### src/rtl/bit_serializer.sv
// ----------------------------------------------------------------------------
// bit_serializer
//
// Purpose:
//   Accepts parallel words through a valid/ready handshake and shifts them out
//   one bit per clock on x. A single holding register lets the next word be
//   accepted while the current word is still shifting. After the last bit of
//   each word a programmable number of idle cycles is inserted.
//
// Parameters:
//   WIDTH       bits per word (>= 2)
//   GAP_CYCLES  idle cycles after each word's last bit (0 = back-to-back)
//   LSB_FIRST   0: MSB shifted first, 1: LSB shifted first
//
// Ports:
//   clk        clock, all state updates on the rising edge
//   rst        asynchronous reset, active-low
//   din        parallel word to serialize
//   din_valid  din holds a word
//   din_ready  holding register empty; word accepted when valid & ready
//   x          serial data bit (registered, 0 whenever x_valid is 0)
//   x_valid    x carries a data bit this cycle (registered)
//   last_bit   high together with the final bit of each word (registered)
//   busy       serializer not idle or holding register full
// ----------------------------------------------------------------------------
module bit_serializer #(
    parameter int WIDTH      = 8,
    parameter int GAP_CYCLES = 1,
    parameter int LSB_FIRST  = 0
) (
    input  logic             clk,
    input  logic             rst,
    input  logic [WIDTH-1:0] din,
    input  logic             din_valid,
    output logic             din_ready,
    output logic             x,
    output logic             x_valid,
    output logic             last_bit,
    output logic             busy
);

    localparam int CW = $clog2(WIDTH);
    localparam int GW = (GAP_CYCLES > 1) ? $clog2(GAP_CYCLES) : 1;
    localparam logic [CW-1:0] BIT_LAST = CW'(WIDTH - 1);
    localparam logic [GW-1:0] GAP_LAST = GW'((GAP_CYCLES > 0) ? (GAP_CYCLES - 1) : 0);

    typedef enum logic [1:0] {
        IDLE,
        SHIFT,
        GAP
    } state_t;

    state_t           state;
    state_t           state_next;
    logic [WIDTH-1:0] hold;
    logic             hold_full;
    logic             take_hold;
    logic             reload;
    logic             accept;
    logic [WIDTH-1:0] shifter;
    logic [WIDTH-1:0] shifter_next;
    logic [CW-1:0]    bit_cnt;
    logic [CW-1:0]    bit_cnt_next;
    logic [GW-1:0]    gap_cnt;
    logic [GW-1:0]    gap_cnt_next;
    logic             x_next;
    logic             x_valid_next;
    logic             last_bit_next;

    // The bit that goes out first from a word, and what remains afterwards.
    function automatic logic head_bit(input logic [WIDTH-1:0] w);
        return (LSB_FIRST != 0) ? w[0] : w[WIDTH-1];
    endfunction

    function automatic logic [WIDTH-1:0] drop_head(input logic [WIDTH-1:0] w);
        return (LSB_FIRST != 0) ? (w >> 1) : (w << 1);
    endfunction

    assign din_ready = ~hold_full;
    assign accept    = din_valid & din_ready;
    assign busy      = (state != IDLE) | hold_full;

    // Holding register. Accept and hand-over to the shifter can never collide:
    // accepting needs the register empty, handing over needs it full.
    always_ff @(posedge clk or negedge rst) begin
        if (!rst) begin
            hold      <= '0;
            hold_full <= 1'b0;
        end else if (accept) begin
            hold      <= din;
            hold_full <= 1'b1;
        end else if (take_hold) begin
            hold_full <= 1'b0;
        end
    end

    // Next-state logic. The serial outputs are registered, so this computes
    // the values x/x_valid/last_bit will show after the coming edge. The
    // shifter holds only the bits not yet presented on x; bit_cnt is the index
    // of the bit currently on x.
    always_comb begin
        state_next    = state;
        shifter_next  = shifter;
        bit_cnt_next  = bit_cnt;
        gap_cnt_next  = gap_cnt;
        take_hold     = 1'b0;
        reload        = 1'b0;
        x_next        = 1'b0;
        x_valid_next  = 1'b0;
        last_bit_next = 1'b0;

        case (state)
            IDLE: begin
                if (hold_full) begin
                    reload = 1'b1;
                end
            end
            SHIFT: begin
                if (bit_cnt != BIT_LAST) begin
                    x_next        = head_bit(shifter);
                    x_valid_next  = 1'b1;
                    shifter_next  = drop_head(shifter);
                    bit_cnt_next  = bit_cnt + 1'b1;
                    last_bit_next = (bit_cnt_next == BIT_LAST);
                end else if (GAP_CYCLES > 0) begin
                    state_next   = GAP;
                    gap_cnt_next = '0;
                end else if (hold_full) begin
                    reload = 1'b1;
                end else begin
                    state_next = IDLE;
                end
            end
            GAP: begin
                if (gap_cnt == GAP_LAST) begin
                    if (hold_full) begin
                        reload = 1'b1;
                    end else begin
                        state_next = IDLE;
                    end
                end else begin
                    gap_cnt_next = gap_cnt + 1'b1;
                end
            end
            default: begin
                state_next = IDLE;
            end
        endcase

        // Start a new word straight from the holding register: its first bit
        // appears on x right after this edge.
        if (reload) begin
            take_hold     = 1'b1;
            state_next    = SHIFT;
            shifter_next  = drop_head(hold);
            bit_cnt_next  = '0;
            x_next        = head_bit(hold);
            x_valid_next  = 1'b1;
            last_bit_next = 1'b0;
        end
    end

    // State, counters, shifter and the registered serial outputs.
    always_ff @(posedge clk or negedge rst) begin
        if (!rst) begin
            state    <= IDLE;
            shifter  <= '0;
            bit_cnt  <= '0;
            gap_cnt  <= '0;
            x        <= 1'b0;
            x_valid  <= 1'b0;
            last_bit <= 1'b0;
        end else begin
            state    <= state_next;
            shifter  <= shifter_next;
            bit_cnt  <= bit_cnt_next;
            gap_cnt  <= gap_cnt_next;
            x        <= x_next;
            x_valid  <= x_valid_next;
            last_bit <= last_bit_next;
        end
    end

endmodule

### config.mk
export PLATFORM = asap7
export DESIGN_NAME = bit_serializer
export DESIGN_NICKNAME = d
export VERILOG_FILES = /design/src/rtl/bit_serializer.sv
export SDC_FILE = /design/constraint.sdc
export NUM_CORES = 1
export LEC_CHECK = 0
export BUFFER_PORTS_ARGS = -buffer_cell BUFx2_ASAP7_75t_R
export CAP_MARGIN = 10
export CORE_MARGIN = 1.5
export CORE_UTILIZATION = 50
export CORNER = TC
export DETAILED_ROUTE_END_ITERATION = 16
export GPL_ROUTABILITY_DRIVEN = 0
export PLACE_DENSITY_LB_ADDON = 0.3
export SYNTH_ARGS = -nofsm -noshare
export SYNTH_HDL_FRONTEND = slang
export SYNTH_SLANG_ARGS = --single-unit
### constraint.sdc
# times in ps, capacitances in fF
create_clock -name clk -period 675 [get_ports clk]
set_clock_uncertainty 15 [all_clocks]
set_input_delay 135 -clock clk [delete_from_list [all_inputs] [get_ports clk]]
set_output_delay 135 -clock clk [all_outputs]
set_load 2 [all_outputs]
## Word level (Yosys, flattened, before mapping)

Index checks and enable logic that the tools add are counted.

| word-level totals | value |
|---|---|
| register bits after elaboration | 26 |
| input port bits | 11 |
| output and inout port bits | 5 |
| logic and storage cells | 61 |

| operators by class | value |
|---|---|
| add/sub/neg operators | 2 |
| equality and inequality tests | 9 |
| multiplexer cells | 29 |
| bitwise logic cells | 3 |
| reductions and logical operators | 9 |

Operators by type and width:

| operator | number |
|---|---|
| $mux W8 | 3 |
| $mux W1 | 16 |
| $ne A3 B3 Y1 const B | 4 |
| $reduce_bool A2 Y1 | 5 |
| $mux W3 | 3 |
| $mux W2 | 4 |
| $pmux W2 S3 | 1 |
| $ne A2 B2 Y1 const B | 2 |
| $pmux W1 S2 | 2 |
| $reduce_and A2 Y1 | 2 |
| $reduce_and A4 Y1 | 1 |
| $add A3 B1 Y3 const B | 1 |
| $eq A3 B3 Y1 const B | 1 |
| $eq A2 B1 Y1 const B | 1 |
| $eq A2 B2 Y1 const B | 1 |
| $logic_not A2 Y1 | 1 |
| $add A1 B1 Y1 const B | 1 |
| $and A1 B1 Y1 | 1 |
| $not A1 Y1 | 1 |
| $or A1 B1 Y1 | 1 |

## Logic depth before layout (Yosys ltp)

Gate-level depths: netlist (run 1).

| depth | value |
|---|---|
| depth after elaboration | 6 |
| mapped depth | 6 |
| gate-level depth less buffers | 4 |

## Worst setup path before layout (run 1)

No wires, ideal clock.

| path | value |
|---|---|
| path kind | reg-to-output |
| start point | reg state[0] |
| end point | out busy |
| arrival | 148.7 ps |
| data required time | 525.0 ps |
| path slack | 376.3 ps |
| cell stages (with the launch flop) | 4 |
| path buffers | 1 |
| cell sequence | DFFASRHQNx1 BUFx2 AND3x1 INVx1 |

| on the way | value |
|---|---|
| longest elaborated chain between the ends | 2 |

RTL lines:

| what | line | RTL |
|---|---|---|
| start, declared | 53 | `state_t state;` |
| start signal, assigned | 174 | `state <= state_next;` |
| $reduce_bool A2 Y1 | 81 | `assign busy = (state != IDLE) \| hold_full;` |
| $or A1 B1 Y1 | 81 |  |
| end, declared | 39 | `output logic busy` |

No other way between the ends.

## Worst setup path in the final report (run 1)

Same ends and word-level chain as after synthesis.

==> flow_summary.toml, run 1 <==
[status]
outcome = "complete, no violations"

[clock_network]
cts.clk_slew.worst_paths_ps = 38
clk_path_buf_depth = 2
cts.sinks = 24
cts_resized = 0
clk_latency_ps = 48
cts_made_buffers = 3
post-cts-setup-buffer-count = 0
cts_tree = "done"
clockRootBuffer = "BUFx2"
cts_htree_levels = 1
ctsHoldBuffers = 0

[synth]
async_flop_share_pct = 100
synth_cell_types = 22
yosys.area.top_type = "DFFASRHQNx1"
syn_avg_cell_area_um2 = 0.162
yosys-top-cells-count = "DFFASRHQNx1 (24), NAND2x1 (12), OA21x2 (10)"
synthTopCellsByArea = "DFFASRHQNx1 (56%), NAND2x1 (6.4%), OA21x2 (6.2%), AOI21x1 (4.3%), AND3x1 (3.7%)"
netlist_area_um2 = 16.4
ys_seq_area_share_pct = 55.6
synth_most_common_cell = "DFFASRHQNx1"
synthCells = 101
ys_ff_latch = 24
ys.warnings.count = 1
yosys_most_used_dff = "DFFASRHQNx1"
yosysTopAreaCellShare_pct = 55.6

[worst_setup_path]
rr_endpoint = "shifter[2]"
reg2regPathDepth = 4
critPathLaunch = "state[0]"
crit_cells = 3
crit_family = "flip-flops"
endpoint = "busy"
end_kind = "output port"
critPathSlowestCell = "DFFASRHQNx1"
crit_chain = "AND3x1, INVx1, BUFx2"
r2r_start = "state[0]"
setup.worst_path.class = "flip-flop to output port"
cp_num_buf_inv = 2
crit_arrival_ps = 233
crit_fanout = 14
rrSetupSlack_ps = 381
max_stage_delay_ps = 113
cp.required_ps = 525
startpoint_type = "flip-flop"

[place]
dp_slack_ps = 352
dp_hpwl_um = 185
port_buffers = 15
place_inst = 175

[power]
vdd_drop_max_uv = 5180
p_per_area_nw_per_um2 = 10600
leakage_nw = 11.2

[timing]
setup_slack_ps = 292
finalCritPeriodShare_pct = 56.7
worst_pin_slew_ps = 150
fin_hold_ws_ps = 43.6
slew_headroom_pct = 53.0
min_period_ps = 383
slew_violations = 0
grt_setup_unrepaired = "no"
tns_ps = 0
max_freq_mhz = 2610
hold_viol_final = 0
setup_viol = 0

[drt]
ant_nets = 0
via_per_inst = 5.45
dr_wl_m3_um = 116
m2_length_um = 97
remaining_drc_errors = 0
dr_total_vias = 976
drt-total-wl_um = 240
firstDrtPassIters = 2
wl_per_cell_um = 1.34
drt-initial-drc-count = 46
wl_m4_um = 18

[finish]
fin_nets = 151
synthToLayoutAreaGrowth_pct = 19.0
final_core_util_pct = 63.6
final_cells = 179
diodes = 0
drive_gt1_share_pct = 29.5

[global_routing]
grt_overflow = 0
grt_max_degree = 25
grt_pass1_wl_um = 419
grt_usage_pct = 4.11
grt_pass1_vias = 923

[hold_path]
hp-class = "flip-flop to flip-flop"

[floorplan]
rows = 20
die_w_um = 8.72
die_area_um2 = 76.1
fp.dieH_um = 8.72
initial_core_util_pct = 53.5
core_area_um2 = 30.6
num_io_pins = 16

[run]
drv_cap = 0
how the worst min path moves through the flow:
| stage | from | end | slack, ps | depth (start not counted) |
|---|---|---|---|---|
| after detailed placement | hold[0] | shifter[1] | 46 | 1 |
| after floorplan | hold[0] | shifter[1] | 42 | 1 |
| after global placement | hold[0] | shifter[1] | 45 | 1 |
| after global routing | shifter[7] | x | 46 | 1 |
| final | shifter[7] | x | 44 | 1 |
| after CTS | shifter[7] | x | 44 | 1 |
where the power goes:
group	switching, W	total (W)	internal [W]
clock	0.0000121	0.0000217	0.00000957
combinational	0.0000439	0.0000910	0.0000471
sequential	0.0000217	0.0000931	0.0000714
total	0.0000777	0.000206	0.000128
state kept, by name, indices dropped and copies added, names as in the netlist:
register   flops
state          2
x              1
bit_cnt        3
x_valid        1
hold_full      1
last_bit       1
shifter        7
hold           8
routing by layer:
metal | global-route usage [%] | vias to the layer above | part of all wire, %
M5 | 1.61 | 0 | 2.9
M4 | 1.96 | 8 | 7.5
M3 | 7.83 | 31 | 48
M6 | 0 | 0 | 0
M2 | 8.81 | 546 | 40
M1 | - | 391 | -
M7 | 0 | - | 0
layout by cell type (no fill, tap or decap), drive strengths merged:
cell type   n
AO21        8
OA21       10
BUF        19
OAI22       2
OR3         2
AO32        1
OAI21       1
AND3        7
OA211       3
NAND2      13
AND4        1
INV         9
AND2        1
OR4         1
NOR2        7
TIEHI      24
DFFASRHQN  24
AOI21       6
logic make-up (layout without fill, tap and decap cells):
| group | after synthesis | in the layout | share of synthesized area, % |
|---|---|---|---|
| AO/OA/AOI/OAI | 31 | 31 | 20.7 |
| buffers and inverters | 13 | 28 | 5.79 |
| flip-flops | 24 | 24 | 55.6 |
| other | 1 | 24 | 0.267 |
| AND/OR/NAND/NOR | 32 | 32 | 17.7 |
metrics by stage:
step           area, um^2  power, W
2_1_floorplan        17.4  0.000184
3_3_place_gp         19.1  0.000184
3_5_place_dp         19.1  0.000186
5_1_grt              19.5  0.000214
6_report             19.5  0.000206
4_1_cts              19.5  0.000207
area by class of cell:
class	count	area (um^2)
Fill cell	178	11.1
Clock buffer	4	0.394
Inverter	9	0.394
Timing Repair Buffer	15	1.09
Sequential cell	24	9.10
Multi-Input combinational cell	63	6.28
Tap cell	40	1.17
Tie cell	24	1.05
Power figures use the tool's default switching activity.
==> inputs of run 2 (changes only) <==
clock period = 370 ps   (was 675 ps; I/O delays follow)
==> run 2 against run 1 <==
  * Sequential power increased by 78%
  * Register-to-register slack lost 270 ps
  * Highest routed layer unchanged
  * Non-clock buffer count rose by 1
  * Combinational power grew 90%
  * Largest power group is now combinational cells
==> flow_summary.toml, run 2 (synthesis results as in run 1) <==
[status]
outcome = "complete, no violations"

[global_routing]
grt_usage_pct = 4.39
grt_max_degree = 25
grt_overflow = 0
grt_pass1_vias = 961
grt_pass1_wl_um = 445

[clock_network]
cts_resized = 0
cts_made_buffers = 3
clockRootBuffer = "BUFx2"
clk_path_buf_depth = 2
cts.sinks = 24
clk_latency_ps = 48
cts_tree = "done"
post-cts-setup-buffer-count = 0
ctsHoldBuffers = 0
cts_htree_levels = 1
cts.clk_slew.worst_paths_ps = 37

[worst_setup_path]
startpoint_type = "flip-flop"
end_kind = "output port"
cp.required_ps = 281
crit_arrival_ps = 196
r2r_start = "state[0]"
setup.worst_path.class = "flip-flop to output port"
rr_endpoint = "shifter[4]"
rrSetupSlack_ps = 109
reg2regPathDepth = 5
crit_fanout = 7

[finish]
synthToLayoutAreaGrowth_pct = 18.4
fin_nets = 152
reg.largest.list = "hold (8), shifter (7), bit_cnt (3)"
diodes = 0
final_core_util_pct = 63.3
fillers = 162
largest_register = "hold"
multi_input_area_um2 = 6.28
drive_gt1_share_pct = 29.5
seq_area_um2 = 9.10
layout_common_cells = "DFFASRHQNx1 (24), TIEHIx1 (24), BUFx2 (18)"
largest_register_ffs = 8

[floorplan]
fp.dieH_um = 8.72
initial_core_util_pct = 53.5
core_area_um2 = 30.6
rows = 20
die_area_um2 = 76.1
num_io_pins = 16
die_w_um = 8.72

[power]
power_frac_seq_pct = 45.1
pwr-share-clk_pct = 7.9
p_per_area_nw_per_um2 = 19000
leakage_nw = 11.1
p_int_w = 0.000226
switching_share_pct = 38.5
vdd_drop_max_uv = 9300
pwr-share-comb_pct = 47.0
p_sw_w = 0.000141

[drt]
m2_length_um = 90
dr_total_vias = 963
ant_nets = 0
dr.max_layer_used = "M5"
firstDrtPassIters = 3
via_per_inst = 5.38
drt-initial-drc-count = 48
dr_wl_m3_um = 117
drt-total-wl_um = 243
wl_m4_um = 27
remaining_drc_errors = 0
wl_per_cell_um = 1.36

[timing]
min_period_ps = 285
slew_violations = 0
grt_setup_unrepaired = "no"
setup_viol = 0
finalCritPeriodShare_pct = 77.2
worst_pin_slew_ps = 153
max_freq_mhz = 3500
fin_hold_ws_ps = 17.7
slew_headroom_pct = 52.3
hold_viol_final = 0
tns_ps = 0

[run]
drv_cap = 0

[place]
port_buffers = 15
dp_hpwl_um = 193

[hold_path]
hp-class = "primary input to async pin"
[run 2: metal layers]
metal,vias up,GRT usage [%]
M2,516,9.71
M4,10,1.96
M6,0,0
M7,-,0
M3,45,8.11
M5,0,1.88
M1,392,-
[run 2: worst max-delay path by stage]
| stage | start | endpoint | slack, ps | cells after the start |
|---|---|---|---|---|
| 2_1_floorplan | bit_cnt[0] | shifter[5] | 120 | 6 |
| 3_3_place_gp | state[0] | shifter[4] | 122 | 5 |
| 5_1_grt | hold_full | busy | 77 | 3 |
| 4_1_cts | hold_full | busy | 83 | 3 |
| 6_report | hold_full | busy | 85 | 3 |
| 3_5_place_dp | state[0] | shifter[4] | 117 | 5 |
[run 2: power by group through the flow]
stage / logic [W] / registers [W] / clock network, W
after global routing: 0.000182 / 0.000169 / 0.0000323
final: 0.000173 / 0.000166 / 0.0000292
after CTS: 0.000173 / 0.000165 / 0.0000298
after detailed placement: 0.000173 / 0.000168 / 0
after global placement: 0.000169 / 0.000168 / 0
after floorplan: 0.000172 / 0.000164 / 0
[run 2: worst max-delay path, cell delays in order (launching register included)]
cell and delay, ps:
DFFASRHQNx1 87, AND3x1 33, INVx1 8, BUFx2 21
[run 2: through the flow]
step / total power, W / cells / area [um^2] / setup WS (ps)
6_report: 0.000368 / 179 / 19.4 / 84.5
5_1_grt: 0.000383 / 179 / 19.4 / 76.5
4_1_cts: 0.000368 / 179 / 19.4 / 83.4
3_5_place_dp: 0.000341 / 176 / 19.2 / 117
3_3_place_gp: 0.000337 / 176 / 19.2 / 122
2_1_floorplan: 0.000336 / 124 / 17.4 / 120
[run 2: cell type report]
cell class,count,area share (%)
clock buffer,3,1.13
inverter,9,2.03
multi-input combinational,63,32.4
sequential,24,46.9
tap,40,6.02
tie,24,5.41
timing repair buffer,16,6.09
==> inputs of run 3 (changes only) <==
ABC_AREA = 1   (was unset)
clock period = 260 ps   (was 370 ps; I/O delays follow)
==> run 3 against run 2 <==
  * Register-to-register slack got worse by 98 ps
  * Count of clock-buffer cells in the layout did not move
  * Final area rose by 19%
  * Synthesized cell count rose by 19%
  * Via count rose by 15%
  * Sequential share of layout area fell by 7.6 points
  * Critical path depth did not move
  * Non-clock buffer count rose by 14
  * Core utilization barely moved
  * Combinational power rose by 100%
==> flow_summary.toml, run 3 <==
[clock_network]
cts_made_buffers = 3
cts.sinks = 24
clk_path_buf_depth = 2
clk_latency_ps = 48
cts_tree = "done"
cts_htree_levels = 1
clockRootBuffer = "BUFx2"
cts.clk_slew.worst_paths_ps = 39

[synth]
synthTopCellsByArea = "DFFASRHQNx1 (47%), OAI21x1 (11%), NAND2x2 (9.9%), AO21x1 (4.5%), NOR2x1 (4.1%)"
yosys-top-cells-count = "DFFASRHQNx1 (24), OAI21x1 (18), INVx1 (13), NAND2x2 (13), AO21x1 (10)"
synthCells = 120
syn_avg_cell_area_um2 = 0.160
async_flop_share_pct = 100
yosys.area.top_type = "DFFASRHQNx1"
yosys_most_used_dff = "DFFASRHQNx1"
ys.warnings.count = 1
ys_ff_latch = 24
yosysTopAreaCellShare_pct = 47.3
ys_seq_area_share_pct = 47.3
synth_cell_types = 23
synth_most_common_cell = "DFFASRHQNx1"
netlist_area_um2 = 19.2

[timing]
slew_headroom_pct = 67.2
fin_hold_ws_ps = 1.63
setup_viol = 0
slew_violations = 0
hold_viol_final = 0
grt_setup_unrepaired = "yes"
finalCritPeriodShare_pct = 99.0
min_period_ps = 257
max_freq_mhz = 3880
worst_pin_slew_ps = 105

[worst_setup_path]
setup.worst_path.class = "flip-flop to output port"
crit_cells = 3
end_kind = "output port"
reg2regPathDepth = 8
rrSetupSlack_ps = 11
startpoint_type = "flip-flop"
crit_family = "flip-flops"
max_stage_delay_ps = 84
critPathSlowestCell = "DFFASRHQNx1"
crit_chain = "INVx5, OR3x1, BUFx3"
cp.required_ps = 193
crit_arrival_ps = 190
cp_num_buf_inv = 2
crit_fanout = 2

[drt]
via_per_inst = 5.17
ant_nets = 0
firstDrtPassIters = 2
wl_per_cell_um = 1.25
remaining_drc_errors = 0
drt-initial-drc-count = 20
drt-total-wl_um = 269
dr_total_vias = 1112

[floorplan]
die_w_um = 9.20
initial_core_util_pct = 52.6
core_area_um2 = 36.6
fp.dieH_um = 9.20
die_area_um2 = 84.7
num_io_pins = 16
rows = 22

[finish]
largest_register = "hold"
largest_register_ffs = 8
final_area_um2 = 23.2
fin_nets = 184
diodes = 0
final_core_util_pct = 63.3
drive_gt1_share_pct = 34.5
layout_common_cells = "DFFASRHQNx1 (24), TIEHIx1 (24), BUFx2 (24)"
synthToLayoutAreaGrowth_pct = 20.4
reg.largest.list = "hold (8), shifter (7), bit_cnt (3)"

[status]
outcome = "complete, no violations"

[hold_path]
hp-class = "primary input to flip-flop"
holdPathStages = 2

[power]
p_per_area_nw_per_um2 = 25900
vdd_drop_max_uv = 6680
power_w = 0.000600
leakage_nw = 14.4

[global_routing]
grt_max_degree = 25
grt_pass1_wl_um = 463
grt_usage_pct = 4.18
grt_overflow = 0
grt_pass1_vias = 1088

[place]
port_buffers = 15
dp_hpwl_um = 209
dpl_cell_area_um2 = 22.2

[run]
drv_cap = 0
run 3: changes by cell type in the layout (fill, tap and decap cells not counted), moves of 3 or more:
cell     before  now
AOI21x1       6    1
BUFx2        18   24
AND3x1        7    0
AO21x1        2   10
NOR2x2        0    5
OA21x2       10    0
NAND2x2       1   13
BUFx3         1    8
AO21x2        6    0
OA211x2       3    0
OAI21x1       1   18
INVx1         9   13
NAND2x1      12    8
run 3: routing by layer:
layer	vias to the layer above	routed length [um]	GRT usage [%]
M1	450	-	-
M2	610	97	8.46
M3	44	139	8.36
M4	8	21	1.75
M5	0	10	1.86
M6	0	0	0
M7	-	0	0
run 3: path summary, 6_finish.rpt:
path,start,to
max,state[0],busy
max reg2reg,state[0],shifter[2]
min reg2reg,shifter[7],x
min in group asynchronous,rst,shifter[3]
max in group asynchronous,rst,shifter[7]
min,din[3],hold[3]
run 3: cell type report:
| type | count | area [um^2] |
|---|---|---|
| flip-flops and latches | 24 | 9.10 |
| fillers | 196 | 13.4 |
| inverters | 18 | 0.948 |
| clock buffers | 3 | 0.219 |
| tie cells | 24 | 1.05 |
| well taps | 44 | 1.28 |
| repair buffers | 30 | 2.38 |
| multi-input cells | 72 | 8.18 |
run 3: stage by stage:
step | TNS [ps] | cells | worst slack (ps)
2_1_floorplan | 0 | 143 | 31.0
3_3_place_gp | 0 | 203 | 20.5
3_5_place_dp | 0 | 203 | 16.2
4_1_cts | 0 | 209 | 0.696
5_1_grt | -4.76 | 215 | -4.76
6_report | 0 | 215 | 2.59
run 3: timing repair:
item                                   CTS  global route
setup buffers                            2             0
resized for setup                        1             0
endpoints found under the hold margin   24             6
setup endpoints to repair                1             1
hold buffers                             1             6
pin swaps                                0             0
run 3: power breakdown:
| group | switching [W] | total [W] | internal [W] |
|---|---|---|---|
| Combinational | 0.000206 | 0.000348 | 0.000142 |
| Sequential | 0.0000408 | 0.000209 | 0.000168 |
| Clock | 0.0000308 | 0.0000429 | 0.0000121 |
run 3: cell families (layout without fill, tap and decap cells):
group	after synthesis	after routing	synth area share [%]
buf+inv	23	51	9.93
simple gates	41	41	24.9
compound gates	30	30	16.8
flops	24	24	47.3
other cells	1	24	0.227
xor+xnor	1	1	0.834
